==> src/rtl/hsv_ws2812_tx.sv <==
// WS2812 serial transmitter: takes one 24-bit RGB word per handshake and
// sends it as GRB, MSB first, to NUM_LEDS chained LEDs, then holds the latch low time.
//
// state | meaning
// IDLE  | waiting for a colour, rgb_ready high
// HIGH  | high part of the current bit (T1H or T0H cycles)
// LOW   | low remainder of the current bit, up to TBIT cycles
// LATCH | line held low for TRES cycles, also entered from reset
module hsv_ws2812_tx #(
  parameter int T0H      = 7,
  parameter int T1H      = 14,
  parameter int TBIT     = 25,
  parameter int TRES     = 1000,
  parameter int NUM_LEDS = 1
) (
  input  logic        clk,
  input  logic        reset,
  input  logic [23:0] rgb_in,
  input  logic        rgb_valid,
  output logic        rgb_ready,
  output logic        led_out,
  output logic        busy
);

  localparam int CYC_MAX = (TBIT > TRES) ? TBIT : TRES;
  localparam int CW      = $clog2(CYC_MAX + 1);
  localparam int NBITS   = 24 * NUM_LEDS;
  localparam int BW      = $clog2(NBITS + 1);

  // Terminal counts: each phase ends when the elapsed-cycle counter hits length-1.
  localparam logic [CW-1:0] T0H_LAST  = CW'(T0H - 1);
  localparam logic [CW-1:0] T1H_LAST  = CW'(T1H - 1);
  localparam logic [CW-1:0] T0L_LAST  = CW'(TBIT - T0H - 1);
  localparam logic [CW-1:0] T1L_LAST  = CW'(TBIT - T1H - 1);
  localparam logic [CW-1:0] TRES_LAST = CW'(TRES - 1);
  localparam logic [BW-1:0] BIT_LAST  = BW'(NBITS - 1);

  typedef enum logic [1:0] {IDLE, HIGH, LOW, LATCH} state_t;

  state_t        state, state_nxt;
  logic [CW-1:0] cyc, cyc_nxt;
  logic [BW-1:0] bit_cnt, bit_cnt_nxt;
  logic [4:0]    word_bit, word_bit_nxt;
  logic [23:0]   word, word_nxt;
  logic [23:0]   shreg, shreg_nxt;
  logic          led_nxt;
  logic          cur_bit;
  logic [CW-1:0] high_last, low_last;

  assign cur_bit   = shreg[23];
  assign high_last = cur_bit ? T1H_LAST : T0H_LAST;
  assign low_last  = cur_bit ? T1L_LAST : T0L_LAST;
  assign rgb_ready = (state == IDLE);
  assign busy      = !rgb_ready;

  always_ff @(posedge clk) begin
    if (reset) begin
      state    <= LATCH;
      cyc      <= '0;
      bit_cnt  <= '0;
      word_bit <= '0;
      word     <= '0;
      shreg    <= '0;
      led_out  <= 1'b0;
    end else begin
      state    <= state_nxt;
      cyc      <= cyc_nxt;
      bit_cnt  <= bit_cnt_nxt;
      word_bit <= word_bit_nxt;
      word     <= word_nxt;
      shreg    <= shreg_nxt;
      led_out  <= led_nxt;
    end
  end

  always_comb begin
    state_nxt    = state;
    cyc_nxt      = cyc + CW'(1);
    bit_cnt_nxt  = bit_cnt;
    word_bit_nxt = word_bit;
    word_nxt     = word;
    shreg_nxt    = shreg;

    case (state)
      IDLE: begin
        cyc_nxt = '0;
        if (rgb_valid) begin
          word_nxt     = {rgb_in[15:8], rgb_in[23:16], rgb_in[7:0]};
          shreg_nxt    = {rgb_in[15:8], rgb_in[23:16], rgb_in[7:0]};
          bit_cnt_nxt  = '0;
          word_bit_nxt = '0;
          state_nxt    = HIGH;
        end
      end
      HIGH: begin
        if (cyc == high_last) begin
          cyc_nxt   = '0;
          state_nxt = LOW;
        end
      end
      LOW: begin
        if (cyc == low_last) begin
          cyc_nxt = '0;
          if (bit_cnt == BIT_LAST) begin
            bit_cnt_nxt = '0;
            state_nxt   = LATCH;
          end else begin
            bit_cnt_nxt = bit_cnt + BW'(1);
            state_nxt   = HIGH;
            // Every LED in the chain gets the same word, so reload after 24 bits.
            if (word_bit == 5'd23) begin
              word_bit_nxt = '0;
              shreg_nxt    = word;
            end else begin
              word_bit_nxt = word_bit + 5'd1;
              shreg_nxt    = {shreg[22:0], 1'b0};
            end
          end
        end
      end
      LATCH: begin
        if (cyc == TRES_LAST) begin
          cyc_nxt   = '0;
          state_nxt = IDLE;
        end
      end
      default: begin
        cyc_nxt   = '0;
        state_nxt = LATCH;
      end
    endcase

    // Registered output tracks the state being entered, so the line is high
    // the cycle right after the accepting edge.
    led_nxt = (state_nxt == HIGH);
  end

endmodule

==> config.mk <==
export PLATFORM = asap7
export DESIGN_NAME = hsv_ws2812_tx
export DESIGN_NICKNAME = d
export VERILOG_FILES = /design/src/rtl/hsv_ws2812_tx.sv
export SDC_FILE = /design/constraint.sdc
export NUM_CORES = 1
export LEC_CHECK = 0
export BUFFER_PORTS_ARGS = -buffer_cell BUFx2_ASAP7_75t_R
export CORE_UTILIZATION = 60
export CORNER = BC
export CTS_BUF_LIST = BUFx8_ASAP7_75t_R
export DETAILED_ROUTE_END_ITERATION = 6
export HOLD_SLACK_MARGIN = 3.0
export PLACE_DENSITY = 0.81
export SKIP_LAST_GASP = 1
export SLEW_MARGIN = 20
export SYNTH_ARGS = -nofsm -noshare
export SYNTH_HDL_FRONTEND = slang
export SYNTH_SLANG_ARGS = --single-unit
==> constraint.sdc <==
# times in ps, capacitances in fF
create_clock -name clk -period 580 [get_ports clk]
set_clock_uncertainty 20 [all_clocks]
set_input_delay 87 -clock clk [delete_from_list [all_inputs] [get_ports clk]]
set_output_delay 87 -clock clk [all_outputs]
set_load 2 [all_outputs]
# After elaboration in Yosys (flattened, before gate mapping)

Index checks and enable logic that the tools add are counted.

Register bits: 71
Output and inout port bits: 3

$add $sub $neg: 3
Equal/unequal tests: 12
Multiplexer cells: 25
Reduce and logical (&&, ||, !) cells: 6

Operator list:

| cell                  | number |
|---|---|
| $mux 24               | 4 |
| $pmux 24 s2           | 1 |
| $pmux 10 s4           | 1 |
| $mux 5                | 7 |
| $mux 10               | 3 |
| $pmux 5 s2            | 2 |
| $add 10x1->10 const B | 1 |
| $add 5x1->5 const B   | 2 |
| $eq 10x10->1 const B  | 1 |
| $eq 10x4->1           | 1 |
| $eq 10x5->1           | 1 |
| $eq 5x5->1 const B    | 2 |
| $mux 2                | 5 |
| $pmux 2 s4            | 1 |
| $ne 2x2->1 const B    | 3 |
| $eq 2x1->1 const B    | 2 |
| $eq 2x2->1 const B    | 2 |
| $mux 4                | 1 |
| $reduce_and 4->1      | 1 |
| $reduce_and 3->1      | 1 |
| $logic_not 2->1       | 1 |
| $reduce_and 2->1      | 1 |
| $reduce_bool 2->1     | 1 |
| $logic_not 1->1       | 1 |

# Longest topological paths before layout

Gate-level depths: netlist of run 1.

Depth in word-level cells: 5
Gate-level depth with buffers: 9
Mapped depth without buffers: 6

# Worst setup path before layout of run 1

Ideal clock, no wire load.

Path kind: reg-to-reg
Start: register cyc[3]
End: register shreg[12]
Setup time: 15.2 ps
Arrival time: 209.8 ps
Data required time: 544.8 ps
Setup slack: 335.0 ps
Cell stages (with the launch flop): 9
Path buffers: 3
Cell sequence: DFFHQNx1 > XNOR2x2 > AND5x1 > OA211x2 > BUFx6f > OAI21x1 > BUFx6f > BUFx6f > OA211x2

Longest elaborated chain between the ends: 3

RTL lines:

| element                           | line | RTL |
|---|---|---|
| start, declared                   | 41   | `logic [CW-1:0] cyc, cyc_nxt;` |
| start signal, assigned            | 67   | `cyc <= cyc_nxt;` |
| $eq 10x5->1                       | 102  | `if (cyc == low_last) begin` |
| $ne 2x2->1 (no source line)       | -    |  |
| $reduce_and 4->1 (no source line) | -    |  |
| end signal, assigned              | 71   | `shreg <= shreg_nxt;` |
| end, declared                     | 45   | `logic [23:0] shreg, shreg_nxt;` |

No other way between the ends.
A chain may end at the register's enable or synchronous reset.

# Worst setup path after layout of run 1

Start: register state[1]
End: register word_bit[4]

Longest elaborated chain between the ends: 3

RTL lines:

| element                                                          | line | RTL |
|---|---|---|
| start, declared                                                  | 40   | `state_t state, state_nxt;` |
| start signal, assigned                                           | 66   | `state <= state_nxt;` |
| $eq 2x2->1 or $logic_not 2->1 (tied branches)                    | 84   | `case (state)` |
| $ne 2x2->1 (no source line) or $reduce_bool 2->1 (tied branches) | -    |  |
| $reduce_and 4->1 (no source line)                                | -    |  |
| end signal, assigned                                             | 69   | `word_bit <= word_bit_nxt;` |
| end, declared                                                    | 43   | `logic [4:0] word_bit, word_bit_nxt;` |

Parallel ways exist; a longest one is shown, timed or not.

==> results of run 1 <==
through the flow:
stage          instance area (um2)  utilization, %  instances  setup slack [ps]  hold slack [ps]
2_1_floorplan                 51.9               -        414               335             20.3
3_3_place_gp                  53.7            63.3        481               218             21.7
3_5_place_dp                  53.7            63.3        481               215             21.7
4_1_cts                       56.0            66.1        497               227             22.5
5_1_grt                       56.0            66.1        497               212             24.6
6_report                      56.0            66.1        497               225             22.2
Yosys cell counts, drive strengths merged, types with 4 or more instances:
cell,instances,area share [%]
OA211,74,17
DFFHQN,71,40
NAND2,55,9.3
INV,44,3.7
BUF,32,5.1
AO21,30,5.1
OR2,27,4.5
AND3,20,3.4
OR3,11,1.9
NOR2,10,1.7
AND2,9,1.5
OA21,6,1.2
AND4,5,0.98
XOR2,4,1.3
power groups by stage:
stage / sequential, mW / combinational, mW / clock, mW
3_5_place_dp: 0.199 / 0.0323 / 0
6_report: 0.193 / 0.0327 / 0.164
5_1_grt: 0.193 / 0.0343 / 0.170
3_3_place_gp: 0.199 / 0.0323 / 0
4_1_cts: 0.193 / 0.0326 / 0.164
2_1_floorplan: 0.198 / 0.0278 / 0
layout make-up:
type	instances	area (um2)	area share, %
clock inverter	4	0.248	0.443
clock buffer	12	2.10	3.75
timing repair buffer	31	2.35	4.19
tap	68	1.98	3.54
sequential	71	20.7	37.0
inverter	44	1.92	3.44
multi-input combinational	267	26.7	47.7
critical path: cells and delay by family, from the launching register on:
kind	cells	cell delay, ps
buffers and inverters	2	57
DFF	1	52
AOI/OAI and AO/OA	3	98
and+or+nand+nor	2	118
layer usage:
layer  track usage [%]  share of wire (%)  wire, um  vias to the layer above
M7                   0                  0         0                        -
M6                   0                  0         0                        0
M5                3.10                2.6        23                        0
M4                2.15                9.0        78                       30
M3                17.1                 48       416                      199
M2                20.2                 40       349                     1927
M1                   -                  -         -                     1447
how the worst min path moves through the flow:
stage          startpoint  endpoint  cells past startpoint
2_1_floorplan    shreg[0]  shreg[0]                      1
3_3_place_gp     shreg[0]  shreg[0]                      1
3_5_place_dp     shreg[0]  shreg[0]                      1
4_1_cts          shreg[0]  shreg[0]                      1
5_1_grt          shreg[0]  shreg[0]                      1
6_report         shreg[0]  shreg[0]                      1
flip-flops by register name, summed over array words and instances, names as in the netlist:
signal	count
word	24
state	2
bit_cnt	5
led_out	1
word_bit	5
cyc	10
shreg	24
cells by family after synthesis:
family                    share of synthesized area (%)
xor gates and xnor gates                           1.88
and+or+nand+nor                                    24.1
buffers and inverters                              8.76
AOI/OAI and AO/OA                                  25.4
DFF                                                39.9
==> flow_summary.toml, run 1 <==
[setup_path]
worstSetupStartpoint = "state[1]"
worstPathCellList = "INVx1 > NAND2x1 > OR2x2 > OAI21x1 > BUFx6f > AO21x1 > AO33x2"
critical_path.max_fanout = 32
startpoint_type = "flop"
endpoint_kind = "flop"
rrSetupSlack_ps = 225
required_ps = 598
crit_end = "word_bit[4]"
worstSetupPathType = "reg -> reg"
reg2regPathDepth = 7
crit_slowest_cell = "NAND2x1"
slowest_delay_ps = 77
arrival_ps = 372
worstReg2RegEnd = "word_bit[4]"
regToRegStartpoint = "state[1]"

[power]
power_density_nw_per_um2 = 6960
pwr-share-clk_pct = 42.1
pwr-share-seq_pct = 49.6
swShare_pct = 22.7
total_power_uw = 390
ir_worst_vdd_mv = 2.18
leakagePower_nw = 37.1
pwr-share-comb_pct = 8.4
p_int_uw = 301
p_sw_uw = 88.5

[cts]
cts_hold_buffers = 0
cts_setup_buffers = 0
cts.path.max_buffers = 2
clkTransAtPathRegs_ps = 11
root_buffer = "BUFx8"
cts_tree = "built"
cts_max_level = 3
clock-sinks = 71
numCtsBuffers = 9
cts_resized = 0
clk_latency_ps = 40

[drt]
drt.antenna.violating_nets = 0
avgRoutedWirePerCell_um = 1.75
drc = 0
vias = 3603
routed_wl_um = 868
via_per_inst = 7.25
initialDrtViolationCount = 143
dr.pass1.iters = 4

[sta]
hold_viol = 0
slew_violations = 0
slew_headroom_pct = 22.3
max_freq_ghz = 2.82
finalCritPeriodShare_pct = 61.2
setup_viol = 0
tightest_slew_ps = 249
finalSetupTns_ps = 0
period_minus_slack_ps = 355
grt_setup_unrepaired = "no"

[logic_synthesis]
synth_warnings = 1
synth_nets = 441
syn_inst = 414
synth_ff_type = "DFFHQNx1"
seq_area_frac_synth_pct = 39.9
ys_ff_latch = 71
postSynth.asyncResetShare_pct = 0
synth.distinct_cells = 28
syn_area_um2 = 51.9
avgSynthCellArea_um2 = 0.125

[finish]
fillers = 448
layout_commonest_cell = "OA211x2"
most-common-layout-cells = "OA211x2, DFFHQNx1, NAND2x1"
num_antenna_cells = 0
nets = 451
area_growth_pct = 7.80
drive_above_1_share_pct = 39.4

[die]
initial_core_util_pct = 61.3
io_pins = 30
die_y_um = 11.3
coreArea_um2 = 84.8
dieArea_um2 = 128
num_rows = 34
die_w_um = 11.3

[global_route]
overflow = 0
grt_pass1_vias = 3380
grt_usage_pct = 8.69
grt_pass1_wl_um = 1440
grt_max_degree = 61

[placed_design]
portBuffers = 29
globalplace.congestion = 0.494
hpwlAfterDp_um = 542

[outcome]
status = "finished clean"

[run]
drv_cap = 0

[worst_hold_path]
min-delay-path-class = "reg -> reg"
No activity file was read; power rests on OpenSTA's default activity.
==> run 2, diff against run 1 <==
--- a/config.mk
+++ b/config.mk
@@ -6,12 +6,12 @@
 export NUM_CORES = 1
 export LEC_CHECK = 0
 export BUFFER_PORTS_ARGS = -buffer_cell BUFx2_ASAP7_75t_R
-export CORE_UTILIZATION = 60
+export CORE_UTILIZATION = 56
 export CORNER = BC
 export CTS_BUF_LIST = BUFx8_ASAP7_75t_R
 export DETAILED_ROUTE_END_ITERATION = 6
 export HOLD_SLACK_MARGIN = 3.0
-export PLACE_DENSITY = 0.81
+export PLACE_DENSITY = 0.8
 export SKIP_LAST_GASP = 1
 export SLEW_MARGIN = 20
 export SYNTH_ARGS = -nofsm -noshare
==> constraint.sdc (replaced) <==
# times in ps, capacitances in fF
create_clock -name clk -period 290 [get_ports clk]
set_clock_uncertainty 20 [all_clocks]
set_input_delay 43.5 -clock clk [delete_from_list [all_inputs] [get_ports clk]]
set_output_delay 43.5 -clock clk [all_outputs]
set_load 2 [all_outputs]
==> flow_summary.toml, run 2 (synthesis gave the netlist of run 1 again) <==
[sta]
finalSetupTns_ps = 0
tightest_slew_ps = 102
slew_violations = 0
hold_viol = 0
grt_setup_unrepaired = "no"
setup_slack_ps = 25.7
slew_headroom_pct = 68.0
max_freq_ghz = 3.78
setup_viol = 0
finalCritPeriodShare_pct = 91.2
period_minus_slack_ps = 264
holdWs_ps = 4.26

[setup_path]
worstSetupPathType = "reg -> reg"
arrival_ps = 276
worstReg2RegEnd = "word_bit[2]"
cpLargestDelayFamily = "compound AO/OA/AOI/OAI gates"
reg2regPathDepth = 7
worstPathCellList = "XNOR2x2 > AND5x1 > OA211x2 > OAI21x1 > BUFx6f > OA21x2 > OA21x2"
endpoint_kind = "flop"
rrSetupSlack_ps = 26
path_depth = 7
cp_num_buf_inv = 1
regToRegStartpoint = "shreg[23]"
critical_path.max_fanout = 25
startpoint_type = "flop"
slowest_delay_ps = 48
critPathMostFrequentCell = "OA21x2"
crit_slowest_cell = "DFFHQNx1"
worstSetupStartpoint = "shreg[23]"
required_ps = 302
crit_end = "word_bit[2]"

[global_route]
overflow = 0
grt_pass1_vias = 3532
grt_usage_pct = 8.48
grt_max_degree = 30
grt_pass1_wl_um = 1520

[placed_design]
hpwlAfterDp_um = 587
pre_cts_ws_ps = 23.3
portBuffers = 29
place_area_um2 = 54.7
globalplace.congestion = 0.521

[finish]
regArea_um2 = 20.7
most-common-layout-cells = "OA211x2, DFFHQNx1, NAND2x1"
fillers = 472
area_growth_pct = 10.0
multi_input_area_um2 = 26.7
drive_above_1_share_pct = 41.4
nets = 466
reg_top3 = "shreg x24, word x24, cyc x10"
stdcell_area_um2 = 57.2
num_antenna_cells = 0
layout_commonest_cell = "OA211x2"

[drt]
dr_wl_m4_um = 71
wl_m3_um = 432
wl_m2_um = 371
dr.pass1.iters = 4
routed_wl_um = 901
initialDrtViolationCount = 104
avgRoutedWirePerCell_um = 1.75
drt.antenna.violating_nets = 0
drc = 0
via_per_inst = 7.07
vias = 3632

[worst_hold_path]
min-delay-path-class = "in -> reg"

[cts]
cts.path.max_buffers = 2
clk_latency_ps = 40
cts_setup_buffers = 0
cts_max_level = 3
numCtsBuffers = 9
root_buffer = "BUFx8"
clock-sinks = 71
cts_tree = "built"
clkTransAtPathRegs_ps = 13
cts_resized = 0

[run]
drv_cap = 0

[die]
num_rows = 35
initial_core_util_pct = 57.5
coreArea_um2 = 90.3
die_y_um = 11.6
io_pins = 30
dieArea_um2 = 135
die_w_um = 11.6

[power]
leakagePower_nw = 38.6
total_power_uw = 754
power_density_nw_per_um2 = 13200
ir_worst_vdd_mv = 4.16

[outcome]
status = "finished clean"
-- run 2: cell types whose count changed in the layout (fill, tap and decap cells not counted), sizes merged --
| cell | previous run | this run |
|---|---|---|
| BUF | 43 | 56 |
| INV | 48 | 50 |
-- run 2: worst min-delay path by stage --
stage / from / end / cells after the start
final: rgb_in[22] / word[14] / 2
after global routing: rgb_in[13] / word[21] / 2
after CTS: rgb_in[19] / word[11] / 2
after detailed placement: shreg[0] / shreg[0] / 1
after global placement: shreg[0] / shreg[0] / 1
after floorplan: reset / shreg[0] / 1
-- run 2: repair_timing --
item / 4_1_cts / 5_1_grt
hold endpoints to repair: 2 / 4
endpoints found under the setup margin: 0 / 0
hold buffers: 1 / 4
-- run 2: through the flow --
step	util (%)	instances
3_3_place_gp	60.6	493
6_report	63.3	514
3_5_place_dp	60.6	493
2_1_floorplan	-	414
5_1_grt	63.3	514
4_1_cts	63.0	510
-- run 2: power by group --
group	switching, mW	internal [mW]
clock	0.137	0.162
combinational	0.0346	0.0341
sequential	0.00694	0.379
-- run 2: routing by layer --
metal | vias up | track usage (%) | share of wire [%]
M6 | 0 | 0 | 0
M2 | 1931 | 19.7 | 41
M4 | 29 | 2.19 | 7.9
M1 | 1476 | - | -
M7 | - | 0 | 0
M5 | 0 | 2.72 | 2.8
M3 | 196 | 16.8 | 48
-- run 2: cell type report --
class,count,share of cell area [%]
clock buffers,10,3.06
clock inverters,6,0.587
inverters,44,3.37
multi-input cells,267,46.7
flip-flops and latches,71,36.2
well taps,70,3.57
repair buffers,46,6.48
==> run 3, diff against run 2 <==
--- a/config.mk
+++ b/config.mk
@@ -12,6 +12,7 @@
 export DETAILED_ROUTE_END_ITERATION = 6
 export HOLD_SLACK_MARGIN = 3.0
 export PLACE_DENSITY = 0.8
+export REMOVE_ABC_BUFFERS = 1
 export SKIP_LAST_GASP = 1
 export SLEW_MARGIN = 20
 export SYNTH_ARGS = -nofsm -noshare
==> flow_summary.toml, run 3 (synthesis gave the netlist of run 1 again) <==
[sta]
slew_violations = 0
holdWs_ps = 4.18
finalSetupTns_ps = 0
hold_viol = 0
tightest_slew_ps = 91.3
setup_slack_ps = 38.6
finalCritPeriodShare_pct = 86.7
setup_viol = 0
max_freq_ghz = 3.98
slew_headroom_pct = 71.5
period_minus_slack_ps = 251
grt_setup_unrepaired = "no"

[drt]
drt.antenna.violating_nets = 0
vias = 3655
routed_wl_um = 894
dr.pass1.iters = 4
drc = 0
avgRoutedWirePerCell_um = 1.75
via_per_inst = 7.15
initialDrtViolationCount = 114

[finish]
reg_top3 = "shreg x24, word x24, cyc x10"
regArea_um2 = 20.7
num_antenna_cells = 0
fillers = 469
multi_input_area_um2 = 26.7
layout_commonest_cell = "OA211x2"
fin_cells = 511
area_growth_pct = 9.65
nets = 464
most-common-layout-cells = "OA211x2, DFFHQNx1, NAND2x1"
drive_above_1_share_pct = 41.5
stdcell_area_um2 = 57.0

[die]
die_y_um = 11.6
coreArea_um2 = 90.3
initial_core_util_pct = 57.5
die_w_um = 11.6
io_pins = 30
dieArea_um2 = 135
num_rows = 35

[placed_design]
place_area_um2 = 54.6
placed_cells = 493
portBuffers = 29
pre_cts_ws_ps = 34.7
hpwlAfterDp_um = 602
globalplace.congestion = 0.522

[cts]
cts_max_level = 3
clkTransAtPathRegs_ps = 13
clk_latency_ps = 40
cts.path.max_buffers = 2
clock-sinks = 71
cts_setup_buffers = 0
cts_resized = 0
cts_hold_buffers = 1
numCtsBuffers = 9
cts_tree = "built"
root_buffer = "BUFx8"

[worst_hold_path]
hold_depth = 2
min_to = "word[13]"
min-delay-start = "rgb_in[21]"
min-delay-path-class = "in -> reg"

[setup_path]
endpoint_kind = "flop"
startpoint_type = "flop"
worstSetupPathType = "reg -> reg"
worstPathCellList = "XNOR2x2 > AND5x1 > OA211x2 > OAI21x1 > BUFx3 > OA21x2 > OA21x2"
arrival_ps = 263
reg2regPathDepth = 7
worstReg2RegEnd = "word_bit[2]"
critPathMostFrequentCell = "OA21x2"
required_ps = 302
critical_path.max_fanout = 17
regToRegStartpoint = "cyc[3]"
slowest_delay_ps = 51
crit_slowest_cell = "DFFHQNx1"
rrSetupSlack_ps = 39

[global_route]
overflow = 0
grt_pass1_vias = 3499
grt_usage_pct = 8.40
grt_pass1_wl_um = 1530
grt_max_degree = 30

[power]
leakagePower_nw = 38.3
power_density_nw_per_um2 = 13400
ir_worst_vdd_mv = 4.24

[run]
drv_cap = 0

[outcome]
status = "finished clean"
-- run 3: cell types whose count changed in the layout (fill, tap and decap cells not counted), sizes merged --
cell,previous run,this run
BUF,56,54
INV,50,49
-- run 3: power breakdown --
part / switching, mW / internal (mW)
clock: 0.145 / 0.165
sequential: 0.00708 / 0.379
combinational: 0.0346 / 0.0335
total: 0.187 / 0.578
-- run 3: how the worst max path moves through the flow --
stage	start	end	slack [ps]	depth (start not counted)
2_1_floorplan	state[1]	word_bit[4]	-64	6
3_3_place_gp	cyc[3]	word_bit[2]	37	7
3_5_place_dp	cyc[3]	word_bit[2]	35	7
4_1_cts	cyc[3]	word_bit[2]	39	7
5_1_grt	cyc[3]	word_bit[2]	30	7
6_report	cyc[3]	word_bit[2]	39	7
-- run 3: layer usage --
metal	track usage, %	wire [um]
M6	0	0
M3	17.2	440
M4	2.48	72
M2	19.0	360
M5	2.23	21
M7	0	0
-- run 3: worst max-delay path: cells and delay by family, from the launching register on --
kind,cells,cell delay [ps]
DFF,1,51
buffers and inverters,1,31
xor gates and xnor gates,1,31
AOI/OAI and AO/OA,4,90
and+or+nand+nor,1,19
-- run 3: metrics by stage --
step                      power (mW)  util, %
after floorplan                0.445        -
after global placement         0.464     60.4
after detailed placement       0.465     60.4
after CTS                      0.766     62.9
after global routing           0.782     63.1
final                          0.765     63.1
-- run 3: cell type report --
type                       count  share of cell area [%]
timing repair buffer          44                    6.04
inverter                      44                    3.38
sequential                    71                    36.3
tap                           70                    3.58
clock inverter                 5                   0.717
clock buffer                  10                    3.07
multi-input combinational    267                    46.9
